`src/rtl/button_conditioner.sv`:
```
// button_conditioner: CHANNELS independent mechanical inputs, each with a
// 2-flop synchronizer, optional active-low inversion, time-based debounce,
// one-cycle rise/fall pulses and a one-shot long-press pulse.
// Optional auto-repeat after a long press is compiled in when the macro
// BUTTON_CONDITIONER_AUTOREPEAT_EN is defined; otherwise rpt is tied to 0.
module button_conditioner #(
  parameter int unsigned         CHANNELS      = 4,
  parameter int unsigned         DEB_CYCLES    = 1000000,
  parameter int unsigned         HOLD_CYCLES   = 100000000,
  parameter int unsigned         REPEAT_CYCLES = 10000000,
  parameter logic [CHANNELS-1:0] INVERT        = {CHANNELS{1'b0}}
) (
  input  logic                clk,
  input  logic                rst,
  input  logic [CHANNELS-1:0] raw,
  output logic [CHANNELS-1:0] clean,
  output logic [CHANNELS-1:0] rise,
  output logic [CHANNELS-1:0] fall,
  output logic [CHANNELS-1:0] long_press,
  output logic [CHANNELS-1:0] rpt
);

  localparam int unsigned     DW        = $clog2(DEB_CYCLES);
  localparam int unsigned     HW        = $clog2(HOLD_CYCLES) + 1;
  localparam logic [DW-1:0]   DEB_LAST  = DW'(DEB_CYCLES - 1);
  localparam logic [HW-1:0]   HOLD_MAX  = HW'(HOLD_CYCLES);
  localparam logic [HW-1:0]   HOLD_LAST = HW'(HOLD_CYCLES - 1);

  // Reject parameter sets the counters cannot represent.
  if (CHANNELS < 1 || CHANNELS > 32) begin : g_bad_channels
    $error("button_conditioner: CHANNELS must be 1..32");
  end
  if (DEB_CYCLES < 2) begin : g_bad_deb
    $error("button_conditioner: DEB_CYCLES must be >= 2");
  end
  if (HOLD_CYCLES < 2) begin : g_bad_hold
    $error("button_conditioner: HOLD_CYCLES must be >= 2");
  end
  if (REPEAT_CYCLES < 2) begin : g_bad_repeat
    $error("button_conditioner: REPEAT_CYCLES must be >= 2");
  end

  logic [CHANNELS-1:0] sync1_q, sync2_q;
  logic [CHANNELS-1:0] smp;
  logic [CHANNELS-1:0] clean_q, clean_d;
  logic [CHANNELS-1:0] rise_q, rise_d;
  logic [CHANNELS-1:0] fall_q, fall_d;
  logic [CHANNELS-1:0] long_q, long_d;
  logic [DW-1:0]       deb_cnt_q [CHANNELS];
  logic [DW-1:0]       deb_cnt_d [CHANNELS];
  logic [HW-1:0]       hold_q    [CHANNELS];
  logic [HW-1:0]       hold_d    [CHANNELS];

  // Synchronized sample with polarity normalised so 1 always means pressed.
  assign smp = sync2_q ^ INVERT;

  // Per-channel debounce and long-press next-state logic.
  always_comb begin
    // NOTE: every variable gets a default before any branch so no path
    // leaves it unassigned; otherwise synthesis infers a latch.
    clean_d = clean_q;
    rise_d  = '0;
    fall_d  = '0;
    long_d  = '0;
    for (int unsigned i = 0; i < CHANNELS; i++) begin
      deb_cnt_d[i] = deb_cnt_q[i];
      hold_d[i]    = hold_q[i];

      // A return to the current level at any point restarts the count.
      if (smp[i] == clean_q[i]) begin
        deb_cnt_d[i] = '0;
      end else if (deb_cnt_q[i] == DEB_LAST) begin
        clean_d[i]   = smp[i];
        deb_cnt_d[i] = '0;
        rise_d[i]    = smp[i];
        fall_d[i]    = ~smp[i];
      end else begin
        deb_cnt_d[i] = deb_cnt_q[i] + 1'b1;
      end

      // Hold counter saturates at HOLD_CYCLES so each press fires once.
      if (!clean_q[i]) begin
        hold_d[i] = '0;
      end else if (hold_q[i] < HOLD_MAX) begin
        hold_d[i] = hold_q[i] + 1'b1;
      end

      long_d[i] = clean_q[i] && (hold_q[i] == HOLD_LAST);
    end
  end

  // Synchronizer, debounce and pulse registers.
  always_ff @(posedge clk) begin
    // NOTE: sequential state uses non-blocking assignments so every flop
    // samples pre-edge values, independent of statement order.
    if (rst) begin
      sync1_q <= INVERT;
      sync2_q <= INVERT;
      clean_q <= '0;
      rise_q  <= '0;
      fall_q  <= '0;
      long_q  <= '0;
      // NOTE: the counter arrays are reset explicitly because an interrupted
      // debounce or hold must not resume after reset; they are flops, not RAM.
      for (int unsigned i = 0; i < CHANNELS; i++) begin
        deb_cnt_q[i] <= '0;
        hold_q[i]    <= '0;
      end
    end else begin
      sync1_q <= raw;
      sync2_q <= sync1_q;
      clean_q <= clean_d;
      rise_q  <= rise_d;
      fall_q  <= fall_d;
      long_q  <= long_d;
      for (int unsigned i = 0; i < CHANNELS; i++) begin
        deb_cnt_q[i] <= deb_cnt_d[i];
        hold_q[i]    <= hold_d[i];
      end
    end
  end

  assign clean      = clean_q;
  assign rise       = rise_q;
  assign fall       = fall_q;
  assign long_press = long_q;

`ifdef BUTTON_CONDITIONER_AUTOREPEAT_EN
  localparam int unsigned   RW       = $clog2(REPEAT_CYCLES);
  localparam logic [RW-1:0] REP_LAST = RW'(REPEAT_CYCLES - 1);

  logic [RW-1:0]       rep_q [CHANNELS];
  logic [RW-1:0]       rep_d [CHANNELS];
  logic [CHANNELS-1:0] rpt_q, rpt_d;

  // Repeat counter runs only once the hold counter has saturated (post long press).
  always_comb begin
    rpt_d = '0;
    for (int unsigned i = 0; i < CHANNELS; i++) begin
      rep_d[i] = rep_q[i];
      if (!clean_q[i] || long_d[i]) begin
        rep_d[i] = '0;
      end else if (hold_q[i] == HOLD_MAX) begin
        if (rep_q[i] == REP_LAST) begin
          rep_d[i] = '0;
          // A release landing on a repeat slot wins; no rpt alongside fall.
          rpt_d[i] = ~fall_d[i];
        end else begin
          rep_d[i] = rep_q[i] + 1'b1;
        end
      end
    end
  end

  // Repeat counter and pulse registers.
  always_ff @(posedge clk) begin
    if (rst) begin
      rpt_q <= '0;
      for (int unsigned i = 0; i < CHANNELS; i++) begin
        rep_q[i] <= '0;
      end
    end else begin
      rpt_q <= rpt_d;
      for (int unsigned i = 0; i < CHANNELS; i++) begin
        rep_q[i] <= rep_d[i];
      end
    end
  end

  assign rpt = rpt_q;
`else
  assign rpt = '0;
`endif

endmodule

```
`config.mk`:
```
export PLATFORM = ihp-sg13g2
export DESIGN_NAME = button_conditioner
export DESIGN_NICKNAME = d
export VERILOG_FILES = /design/src/rtl/button_conditioner.sv
export SDC_FILE = /design/constraint.sdc
export NUM_CORES = 1
export LEC_CHECK = 0
export ABC_AREA = 0
export BUFFER_PORTS_ARGS = -buffer_cell sg13g2_buf_2
export CORE_UTILIZATION = 60
export CTS_CLUSTER_DIAMETER = 120
export DETAILED_ROUTE_END_ITERATION = 10
export PLACE_DENSITY = 0.8
export SYNTH_ARGS = -nofsm -noshare
export SYNTH_HDL_FRONTEND = slang
export SYNTH_SLANG_ARGS = --single-unit
```
`constraint.sdc`:
```
create_clock -name clk -period 1.84 [get_ports clk]
set_clock_uncertainty 0.15 [all_clocks]
set_input_delay 0.368 -clock clk [delete_from_list [all_inputs] [get_ports clk]]
set_output_delay 0.368 -clock clk [all_outputs]
set_load 0.02 [all_outputs]
```
### After elaboration in Yosys (flattened, before gate mapping)

Memories as Yosys holds them, arrays and structs flattened.
Cells that the tools add are included.
W data, S select, Z words.

* add/sub/neg operators: 8
* $lt $le $gt $ge: 4
* equal/unequal tests: 12
* multiplexer cells: 27
* bitwise logic cells: 20
* reduce and logical (&&, ||, !) cells: 12

Operator list (count)
* $mux W28: 12
* $mux W20: 12
* $add A28 B1 Y28 const B: 4
* $eq A28 B27 Y1 const B: 4
* $lt A28 B27 Y1 const B: 4
* $add A20 B1 Y20 const B: 4
* $eq A20 B20 Y1 const B: 4
* $not A1 Y1: 12
* $reduce_or A3 Y1: 4
* $or A1 B1 Y1: 8
* $reduce_and A2 Y1: 4
* $eq A1 B1 Y1: 4
* $logic_and A1 B1 Y1: 4
* $mux W1: 3

* flip-flop bits (word level): 24
* bits in writable memories: 192
* input port bits: 6
* output and inout bits: 20
* word-level logic and storage cells: 100
* memories kept: 2

Memories
* hold_q: words 4, width 28, read ports 4, clocked after memory_dff 0, wr ports 4, RTL line 51 `logic [HW-1:0] hold_q [CHANNELS];`
* deb_cnt_q: words 4, width 20, read ports 4, clocked after memory_dff 0, wr ports 4, RTL line 49 `logic [DW-1:0] deb_cnt_q [CHANNELS];`

### Logic depth before layout (Yosys ltp)

Gate-level depths: netlist of the first run.
An unclocked memory read counts as a cell.

* depth in word-level cells: 5
* gate-level depth with buffers: 11
* gate-level depth less buffers: 6

### Worst setup path after synthesis of the first run

OpenSTA, ideal clock, no wires.

* kind: register -> register
* from: mem deb_cnt_q[0][1] (netlist bit)
* to: mem deb_cnt_q[0][16] (netlist bit)
* library setup time: 120 ps
* arrival: 1158 ps
* data required time: 1570 ps
* slack: 412 ps
* cell stages (with the launch flop): 12
* path buffers: 5
* period minus slack after synthesis: 1428 ps
* path through: dfrbpq_1 > and4_1 > buf_2 > and4_1 > buf_2 > and2_1 > nand4_1 > buf_2 > nand2b_2 > buf_8 > buf_8 > nor2_1

RTL lines (RTL line)
* start, declared: 49

==> summary.txt, run 1 <==
Place
  – Port Buffers: 21
  – Pre-CTS setup slack: 0.209 ns
  – GP Congestion: between 0.4 and 0.5
  – Placed Cells: 1383
  – Final HPWL DP: 20000 µm

Synth
  – Area leader, netlist: dfrbpq_1
  – Synth Warn #: 1
  – Post-Syn Area: 20300 µm²
  – Yosys top cell area share: 52.1%
  – Synth Instances: 1174
  – Synth area leaders: dfrbpq_1 52%, nor2_1 6.8%, xnor2_1 6.2%
  – Dominant synthesized flop cell: dfrbpq_1
  – Sequential cell area fraction in the yosys report: approximately 52%
  – Post-Syn Area per Cell: 17.3 µm²
  – Register bit total from synthesis: ~220
  – Netlist cell types: 36

Timing
  – Total Neg Setup Slack: 0 ns
  – Max-fanout violation count: 0
  – Final worst slack: between 0.15 and 0.2 ns
  – Fmax: 601 MHz
  – Final Hold Viols: 0
  – Final setup violation count: 0
  – Part of the cycle the worst path needs: 90.4%
  – Worst-margin pin slew: about 0.40 ns
  – RSZ-0062 raised after global routing: no
  – Max-slew violation count: 0
  – Slew HR: 84.1%
  – Tmin final: 1.66 ns

Drt
  – TritonRoute pass-1 iters: 5
  – DRT antenna net count: 0
  – Final WL: 27200 µm
  – Residual DRC: 0
  – Drt wl/cell: 19.2 µm
  – DR iter-0 viols: 396
  – DR vias: 7888
  – Via density: 5.57

Cells and area
  – Area growth syn-to-layout: 12.8%
  – Ratio of cells with drive above 1 in the final layout: 5.08%
  – # fillers: 1539
  – Storage element area: 10600 µm²
  – Fin util: 68.8%
  – Final #Nets: between 1000 and 1500
  – # diodes: 0
  – Final Non-Filler Cells: ~1400
  – Multi-input gate area: 8470 µm²

Critical path
  – Type of element capturing the critical path: flop
  – Crit path kind: reg -> reg
  – CP max stage cell: and4_1
  – Worst setup SP type: flop
  – Critical path fanouts, max: 8
  – Critical path's most frequent cell: and4_1
  – Worst EP arrival: 1.70 ns
  – CP peak stage delay: 0.24 ns
  – CP cell instances: and4_1 -> and4_1 -> and2_1 -> nand4_1 -> nand2b_2 -> buf_2 -> nor2_1
  – CP required: ~1.9 ns

Clock network
  – Clk sinks: 216
  – Clock slew at reported path FFs: approximately 0.030 ns
  – Clock root cell: buf_8
  – H-tree lvl count: 2
  – CTS tree: done
  – Num CTS Buffers: 32
  – Hold buffers post-CTS: 0
  – Clock Tree Buf Depth: 3
  – Postcts setup bufs: 0
  – Resized cells post-CTS: 0
  – Worst-skew pair later-pin latency: 0.30 ns

Pwr
  – Leak pwr: between 0.7 and 0.8 µW
  – VDD IR max: 8.45 mV
  – PD cells: 442 nW/µm²
  – Power after layout: 10100 µW

Global route
  – Grt total ovfl: 0
  – First-pass GRT wire length: 45600 µm
  – Vias in the first global route: 7935
  – GRT Util Overall: 7.58%
  – Largest net degree at the start of global routing: 9
  – Initial antenna violation count: 0

Floorplan
  – Core ar.: 33300 µm²
  – N_taps: 0
  – IO Pins: 26
  – Die Ht: 219 µm
  – Initial Util: 61.0%
  – Die area: 47900 µm²
  – Row count: 48
  – Die width: 219 µm

Hold path
  – Worst Hold Class: in -> reg

Status
  – Status: finished, final reports clean

Job
  – Max Cap Violations: 0
critical path: cells and delay by family (launching register included):
| family | cells | cell delay [ns] |
|---|---|---|
| AND/OR/NAND/NOR | 6 | 1.01 |
| buffers and inverters | 1 | 0.16 |
| flip-flops | 1 | 0.22 |
sequential cells by signal, summed over array words and instances (netlist names):
register and count:
hold_q 112, deb_cnt_q 80, clean 4, fall 4, long_press 4, rise 4
smp 4, sync1_q 4
layout by cell type, fill, tap and decap left out, types with 38 or more instances in the layout:
master	count
tiehi	216
buf_1	56
nor2_1	189
nand2_1	67
xnor2_1	87
inv_1	41
nand3_1	67
dfrbpq_1	216
nand4_1	49
xor2_1	71
nor4_1	45
a21oi_1	38
area by class of cell:
type | instances | share of cell area, %
Multi-Input combinational cell | 825 | 37.0
Inverter | 41 | 0.975
Clock buffer | 33 | 6.06
Sequential cell | 216 | 46.2
Timing Repair Buffer | 81 | 2.81
Tie cell | 220 | 6.97
cell usage after synthesis, types with 20 or more instances:
library cell and number:
dfrbpq_1 216, nor2_1 189, xnor2_1 87, xor2_1 71, nand2_1 67, nand3_1 67, nand4_1 49, nor4_1 45
buf_1 43, inv_1 41, a21oi_1 38, o21ai_1 31, and2_1 26, buf_2 22, nor3_1 21, nor2b_1 20
kinds of logic after synthesis:
| kind of cell | synth area share [%] |
|---|---|
| other cells | 0.0715 |
| compound gates | 3.60 |
| buf+inv | 6.08 |
| mux | 0.268 |
| xor+xnor | 11.3 |
| simple gates | 26.5 |
| flops | 52.1 |
path summary, 6_finish.rpt:
kind	slack [ns]	depth (start not counted)	startpoint	endpoint
setup reg to reg	0.18	7	deb_cnt_q[0][0]	deb_cnt_q[0][18]
setup / recovery	0.18	7	deb_cnt_q[0][0]	deb_cnt_q[0][18]
hold reg to reg	0.11	1	sync1_q[2]	smp[2]
hold / removal	0.07	2	raw[1]	sync1_q[1]
power by group:
| part | internal [µW] | switching [µW] |
|---|---|---|
| clock network | 2400 | 1270 |
| logic | 15.5 | 71.0 |
| registers | 6370 | 4.52 |
| total | 8780 | 1340 |
layer usage:
| metal | track usage (%) | wire length, µm | vias up |
|---|---|---|---|
| Metal3 | 10.5 | 10500 | 146 |
| Metal4 | 0.147 | 771 | 4 |
| Metal5 | 0 | 22 | - |
| Metal1 | - | - | 4373 |
| Metal2 | 20.8 | 15900 | 3365 |
through the flow:
stage	area (µm²)	hold WS [ns]
after CTS	22900	0.0429
final	22900	0.0711
after detailed placement	21500	0.101
after floorplan	21900	0.0964
after global routing	22900	0.0421
after global placement	21500	0.0977
Note: power is estimated with default switching activity, not from simulation.
==> run 2: changes to the inputs <==
Settings changed: PLACE_DENSITY 0.8 to 0.85.
==> summary.txt, run 2 (synthesized netlist as in run 1, its figures left out) <==
Status
  – Status: finished, final reports clean

Global route
  – First-pass GRT wire length: 46000 µm
  – Grt total ovfl: 0
  – GRT Util Overall: 7.54%
  – Largest net degree at the start of global routing: 9
  – Initial antenna violation count: 0
  – Vias in the first global route: between 7000 and 8000

Cells and area
  – Final Non-Filler Cells: ~1400
  – Final #Nets: 1424
  – Max reg flops: 112
  – Area growth syn-to-layout: 12.9%
  – Most frequent cells in the layout: 216 x dfrbpq_1, 216 x tiehi, 189 x nor2_1, 87 x xnor2_1, 71 x xor2_1
  – # fillers: 1502
  – Ratio of cells with drive above 1 in the final layout: 5.08%
  – Biggest register: hold_q
  – # diodes: 0
  – Regs by FF count: hold_q (112), deb_cnt_q (80)

Job
  – Max Cap Violations: 0

Pwr
  – Leak pwr: 0.764 µW
  – PD cells: between 400 and 500 nW/µm²
  – VDD IR max: around 7.0 mV

Hold path
  – Worst Hold Class: in -> reg
  – Hold Startpoint: raw[0]

Floorplan
  – IO Pins: 26
  – Core ar.: 33300 µm²
  – Die area: roughly 48000 µm²
  – Die width: 219 µm
  – Initial Util: 61.0%
  – N_taps: 0
  – Die Ht: between 200 and 250 µm
  – Row count: 48

Critical path
  – Worst EP arrival: 1.75 ns
  – Type of element capturing the critical path: flop
  – Crit path kind: reg -> reg
  – Worst reg2reg startpoint: hold_q[2][23]
  – Crit path from: hold_q[2][23]
  – CP required: 1.86 ns
  – Worst setup SP type: flop
  – Critical path fanouts, max: 7

Clock network
  – Num CTS Buffers: 32
  – Worst-skew pair later-pin latency: around 0.29 ns
  – Hold buffers post-CTS: 0
  – Clock Tree Buf Depth: 3
  – Postcts setup bufs: 0
  – Resized cells post-CTS: 0
  – CTS tree: done
  – H-tree lvl count: 2
  – Clock slew at reported path FFs: 0.03 ns
  – Clk sinks: around 220
  – Clock root cell: buf_8

Timing
  – Worst-margin pin slew: approximately 0.44 ns
  – Fmax: 579 MHz
  – Part of the cycle the worst path needs: 93.8%
  – Total Neg Setup Slack: 0 ns
  – Max-fanout violation count: 0
  – Max-slew violation count: 0
  – Tmin final: 1.73 ns
  – RSZ-0062 raised after global routing: no
  – WHS: 0.0755 ns
  – Final Hold Viols: 0
  – Slew HR: between 80% and 90%
  – Final setup violation count: 0

Drt
  – DRT Metal2 WL: 16100 µm
  – DR iter-0 viols: ~390
  – DRT antenna net count: 0
  – DR vias: 7856
  – Routed Metal3 length: approximately 11000 µm
  – Final WL: approximately 27000 µm
  – TritonRoute pass-1 iters: 4
  – Drt wl/cell: around 19 µm
  – Via density: roughly 5.5
  – Residual DRC: 0
  – Metal4 wire len: 344 µm

Place
  – GP Congestion: 0.467
  – Placed Cells: around 1400
  – Final HPWL DP: 20200 µm
  – Port Buffers: 21
==> run 2: path summary, 6_finish.rpt <==
kind / to / slack, ns / cells after the start
max: hold_q[2][6] / 0.11 / 7
min: sync1_q[0] / 0.08 / 2
max reg2reg: hold_q[2][6] / 0.11 / 7
min reg2reg: smp[0] / 0.11 / 1
==> run 2: layout make-up <==
type	count	area (µm²)	area share, %
Inverter	41	223	0.974
Clock buffer	33	1390	6.06
Timing Repair Buffer	82	655	2.86
Sequential cell	216	10600	46.2
Tie cell	220	1600	6.97
Multi-Input combinational cell	825	8470	37.0
==> run 2: worst max-delay path: stages, from the launching register on <==
cell and delay (ns):
dfrbpq_1 0.21, nand4_1 0.21, or4_1 0.29, a21oi_1 0.28, buf_1 0.23, nor4_1 0.09
xnor2_1 0.10, nor2_1 0.06
==> run 2: through the flow <==
stage	power, µW	utilization, %	area [µm²]	setup slack (ns)
floorplan	6510	-	21900	0.412
global placement	6510	64.7	21500	0.261
detailed placement	6510	64.7	21500	0.164
CTS	10200	68.9	22900	0.152
global route	10400	68.9	22900	0.0290
finish	10100	68.9	22900	0.113
==> run 2: power breakdown <==
group | switching [µW] | total, µW | internal, µW
clock network | 1280 | 3680 | 2400
logic | 73.7 | 89.0 | 15.2
registers | 4.58 | 6380 | 6370
==> run 2: metal layers <==
metal	GRT usage [%]	part of all wire, %	vias up
Metal1	-	-	4366
Metal2	20.4	59	3395
Metal3	10.8	39	93
Metal4	0.0184	1.3	2
Metal5	0	0.011	-
==> run 3: changes to the inputs <==
Settings changed: ABC_CLOCK_PERIOD_IN_PS set to 1840, BUFFER_PORTS_ARGS -buffer_cell sg13g2_buf_2 to -buffer_cell sg13g2_buf_1.
==> summary.txt, run 3 (synthesized netlist as in run 1, its figures left out) <==
Critical path
  – Critical path fanouts, max: 8
  – Crit path kind: reg -> reg
  – Reg2reg setup slack: roughly 0.12 ns
  – Worst EP arrival: 1.75 ns
  – Worst setup SP type: flop
  – Type of element capturing the critical path: flop
  – CP required: about 1.9 ns

Pwr
  – Comb power frac: less than 1%
  – Sw Pwr: around 1400 µW
  – Int Pwr: roughly 8800 µW
  – Switching part of the total: 13.4%
  – Power after layout: about 10000 µW
  – PD cells: between 400 and 500 nW/µm²
  – Leak pwr: 0.758 µW
  – Clock share of power: 36.2%
  – Share of power burned in registers: 62.9%
  – VDD IR max: 6.87 mV

Timing
  – Final setup violation count: 0
  – Max-fanout violation count: 0
  – Final Hold Viols: 0
  – Total Neg Setup Slack: 0 ns
  – Max-slew violation count: 0
  – Fmax: 580 MHz
  – Worst-margin pin slew: 0.379 ns
  – Tmin final: 1.72 ns
  – Slew HR: 84.9%
  – RSZ-0062 raised after global routing: no
  – Part of the cycle the worst path needs: 93.7%

Global route
  – GRT Util Overall: 7.77%
  – Vias in the first global route: 7934
  – Largest net degree at the start of global routing: 9
  – Initial antenna violation count: 0
  – First-pass GRT wire length: between 40000 and 50000 µm
  – Grt total ovfl: 0

Clock network
  – Clock slew at reported path FFs: 0.03 ns
  – Hold buffers post-CTS: 0
  – Clk sinks: 216
  – Resized cells post-CTS: 0
  – Postcts setup bufs: 0
  – CTS tree: done
  – Clock Tree Buf Depth: 3
  – Worst-skew pair later-pin latency: ~0.30 ns
  – H-tree lvl count: 2
  – Num CTS Buffers: 32
  – Clock root cell: buf_8

Cells and area
  – Most frequent cells in the layout: 216 x dfrbpq_1, 216 x tiehi, 189 x nor2_1, 87 x xnor2_1, 82 x buf_1
  – Area growth syn-to-layout: 13.0%
  – # fillers: 1513
  – Biggest register: hold_q
  – Regs by FF count: hold_q (112), deb_cnt_q (80)
  – Ratio of cells with drive above 1 in the final layout: 3.79%
  – Final #Nets: 1431
  – # diodes: 0
  – Max reg flops: 112

Status
  – Status: finished, final reports clean

Floorplan
  – Die width: 219 µm
  – N_taps: 0
  – IO Pins: 26
  – Row count: 48
  – Die Ht: 219 µm
  – Die area: roughly 48000 µm²
  – Core ar.: 33300 µm²
  – Initial Util: 61.0%

Drt
  – Drt wl/cell: 19.6 µm
  – Residual DRC: 0
  – Via density: 5.60
  – DRT antenna net count: 0
  – DR iter-0 viols: 423
  – Final WL: 27900 µm
  – TritonRoute pass-1 iters: 5
  – DR vias: 7968

Place
  – Final HPWL DP: 20600 µm
  – GP Congestion: 0.470
  – Port Buffers: 21

Hold path
  – Worst Hold Class: in -> reg

Job
  – Max Cap Violations: 0
==> run 3: cell count changes in the layout (fill, tap and decap cells not counted), sizes merged <==
cell and delta:
buf +7
==> run 3: worst paths after layout <==
check	from	end	cells past startpoint
hold reg to reg	sync1_q[3]	smp[3]	1
setup / recovery	hold_q[3][2]	hold_q[3][26]	7
setup reg to reg	hold_q[3][2]	hold_q[3][26]	7
hold / removal	raw[3]	sync1_q[3]	2
==> run 3: area by class of cell <==
class	count	area, µm²	share of cell area (%)
inverter	41	223	0.973
sequential	216	10600	46.2
clock buffer	33	1390	6.05
multi-input combinational	825	8470	36.9
timing repair buffer	89	670	2.92
tie	220	1600	6.96
==> run 3: layer usage <==
layer | GRT usage, % | wire, µm | vias to the layer above
Metal5 | 0 | 0 | -
Metal4 | 0.0276 | 604 | 0
Metal3 | 11.3 | 11100 | 138
Metal2 | 20.8 | 16200 | 3440
Metal1 | - | - | 4390
==> run 3: stage by stage <==
step / hold slack (ns) / std cells / utilization (%) / setup WS [ns] / cell area, µm²
finish: 0.0663 / 1424 / 68.9 / 0.116 / 22900
global route: 0.0390 / 1424 / 68.9 / 0.0142 / 22900
CTS: 0.0458 / 1421 / 68.8 / 0.0834 / 22900
detailed placement: 0.103 / 1388 / 64.7 / 0.0994 / 21500
global placement: 0.0978 / 1387 / 64.6 / 0.259 / 21500
floorplan: 0.0964 / 1392 / - / 0.412 / 21900
==> run 3: worst max-delay path, stage by stage, from the launching register on <==
cell	delay, ns
dfrbpq_1	0.21
nand4_1	0.29
nor3_2	0.16
and2_1	0.19
buf_2	0.16
nand4_1	0.20
o21ai_1	0.13
nor2b_1	0.11
==> run 3: power groups by stage <==
| stage | registers (µW) | clock network [µW] | logic, µW |
|---|---|---|---|
| after floorplan | 6430 | 0 | 77.8 |
| after global placement | 6430 | 0 | 77.0 |
| after detailed placement | 6430 | 0 | 77.7 |
| after CTS | 6370 | 3730 | 77.9 |
| after global routing | 6370 | 3890 | 103 |
| final | 6380 | 3670 | 87.1 |
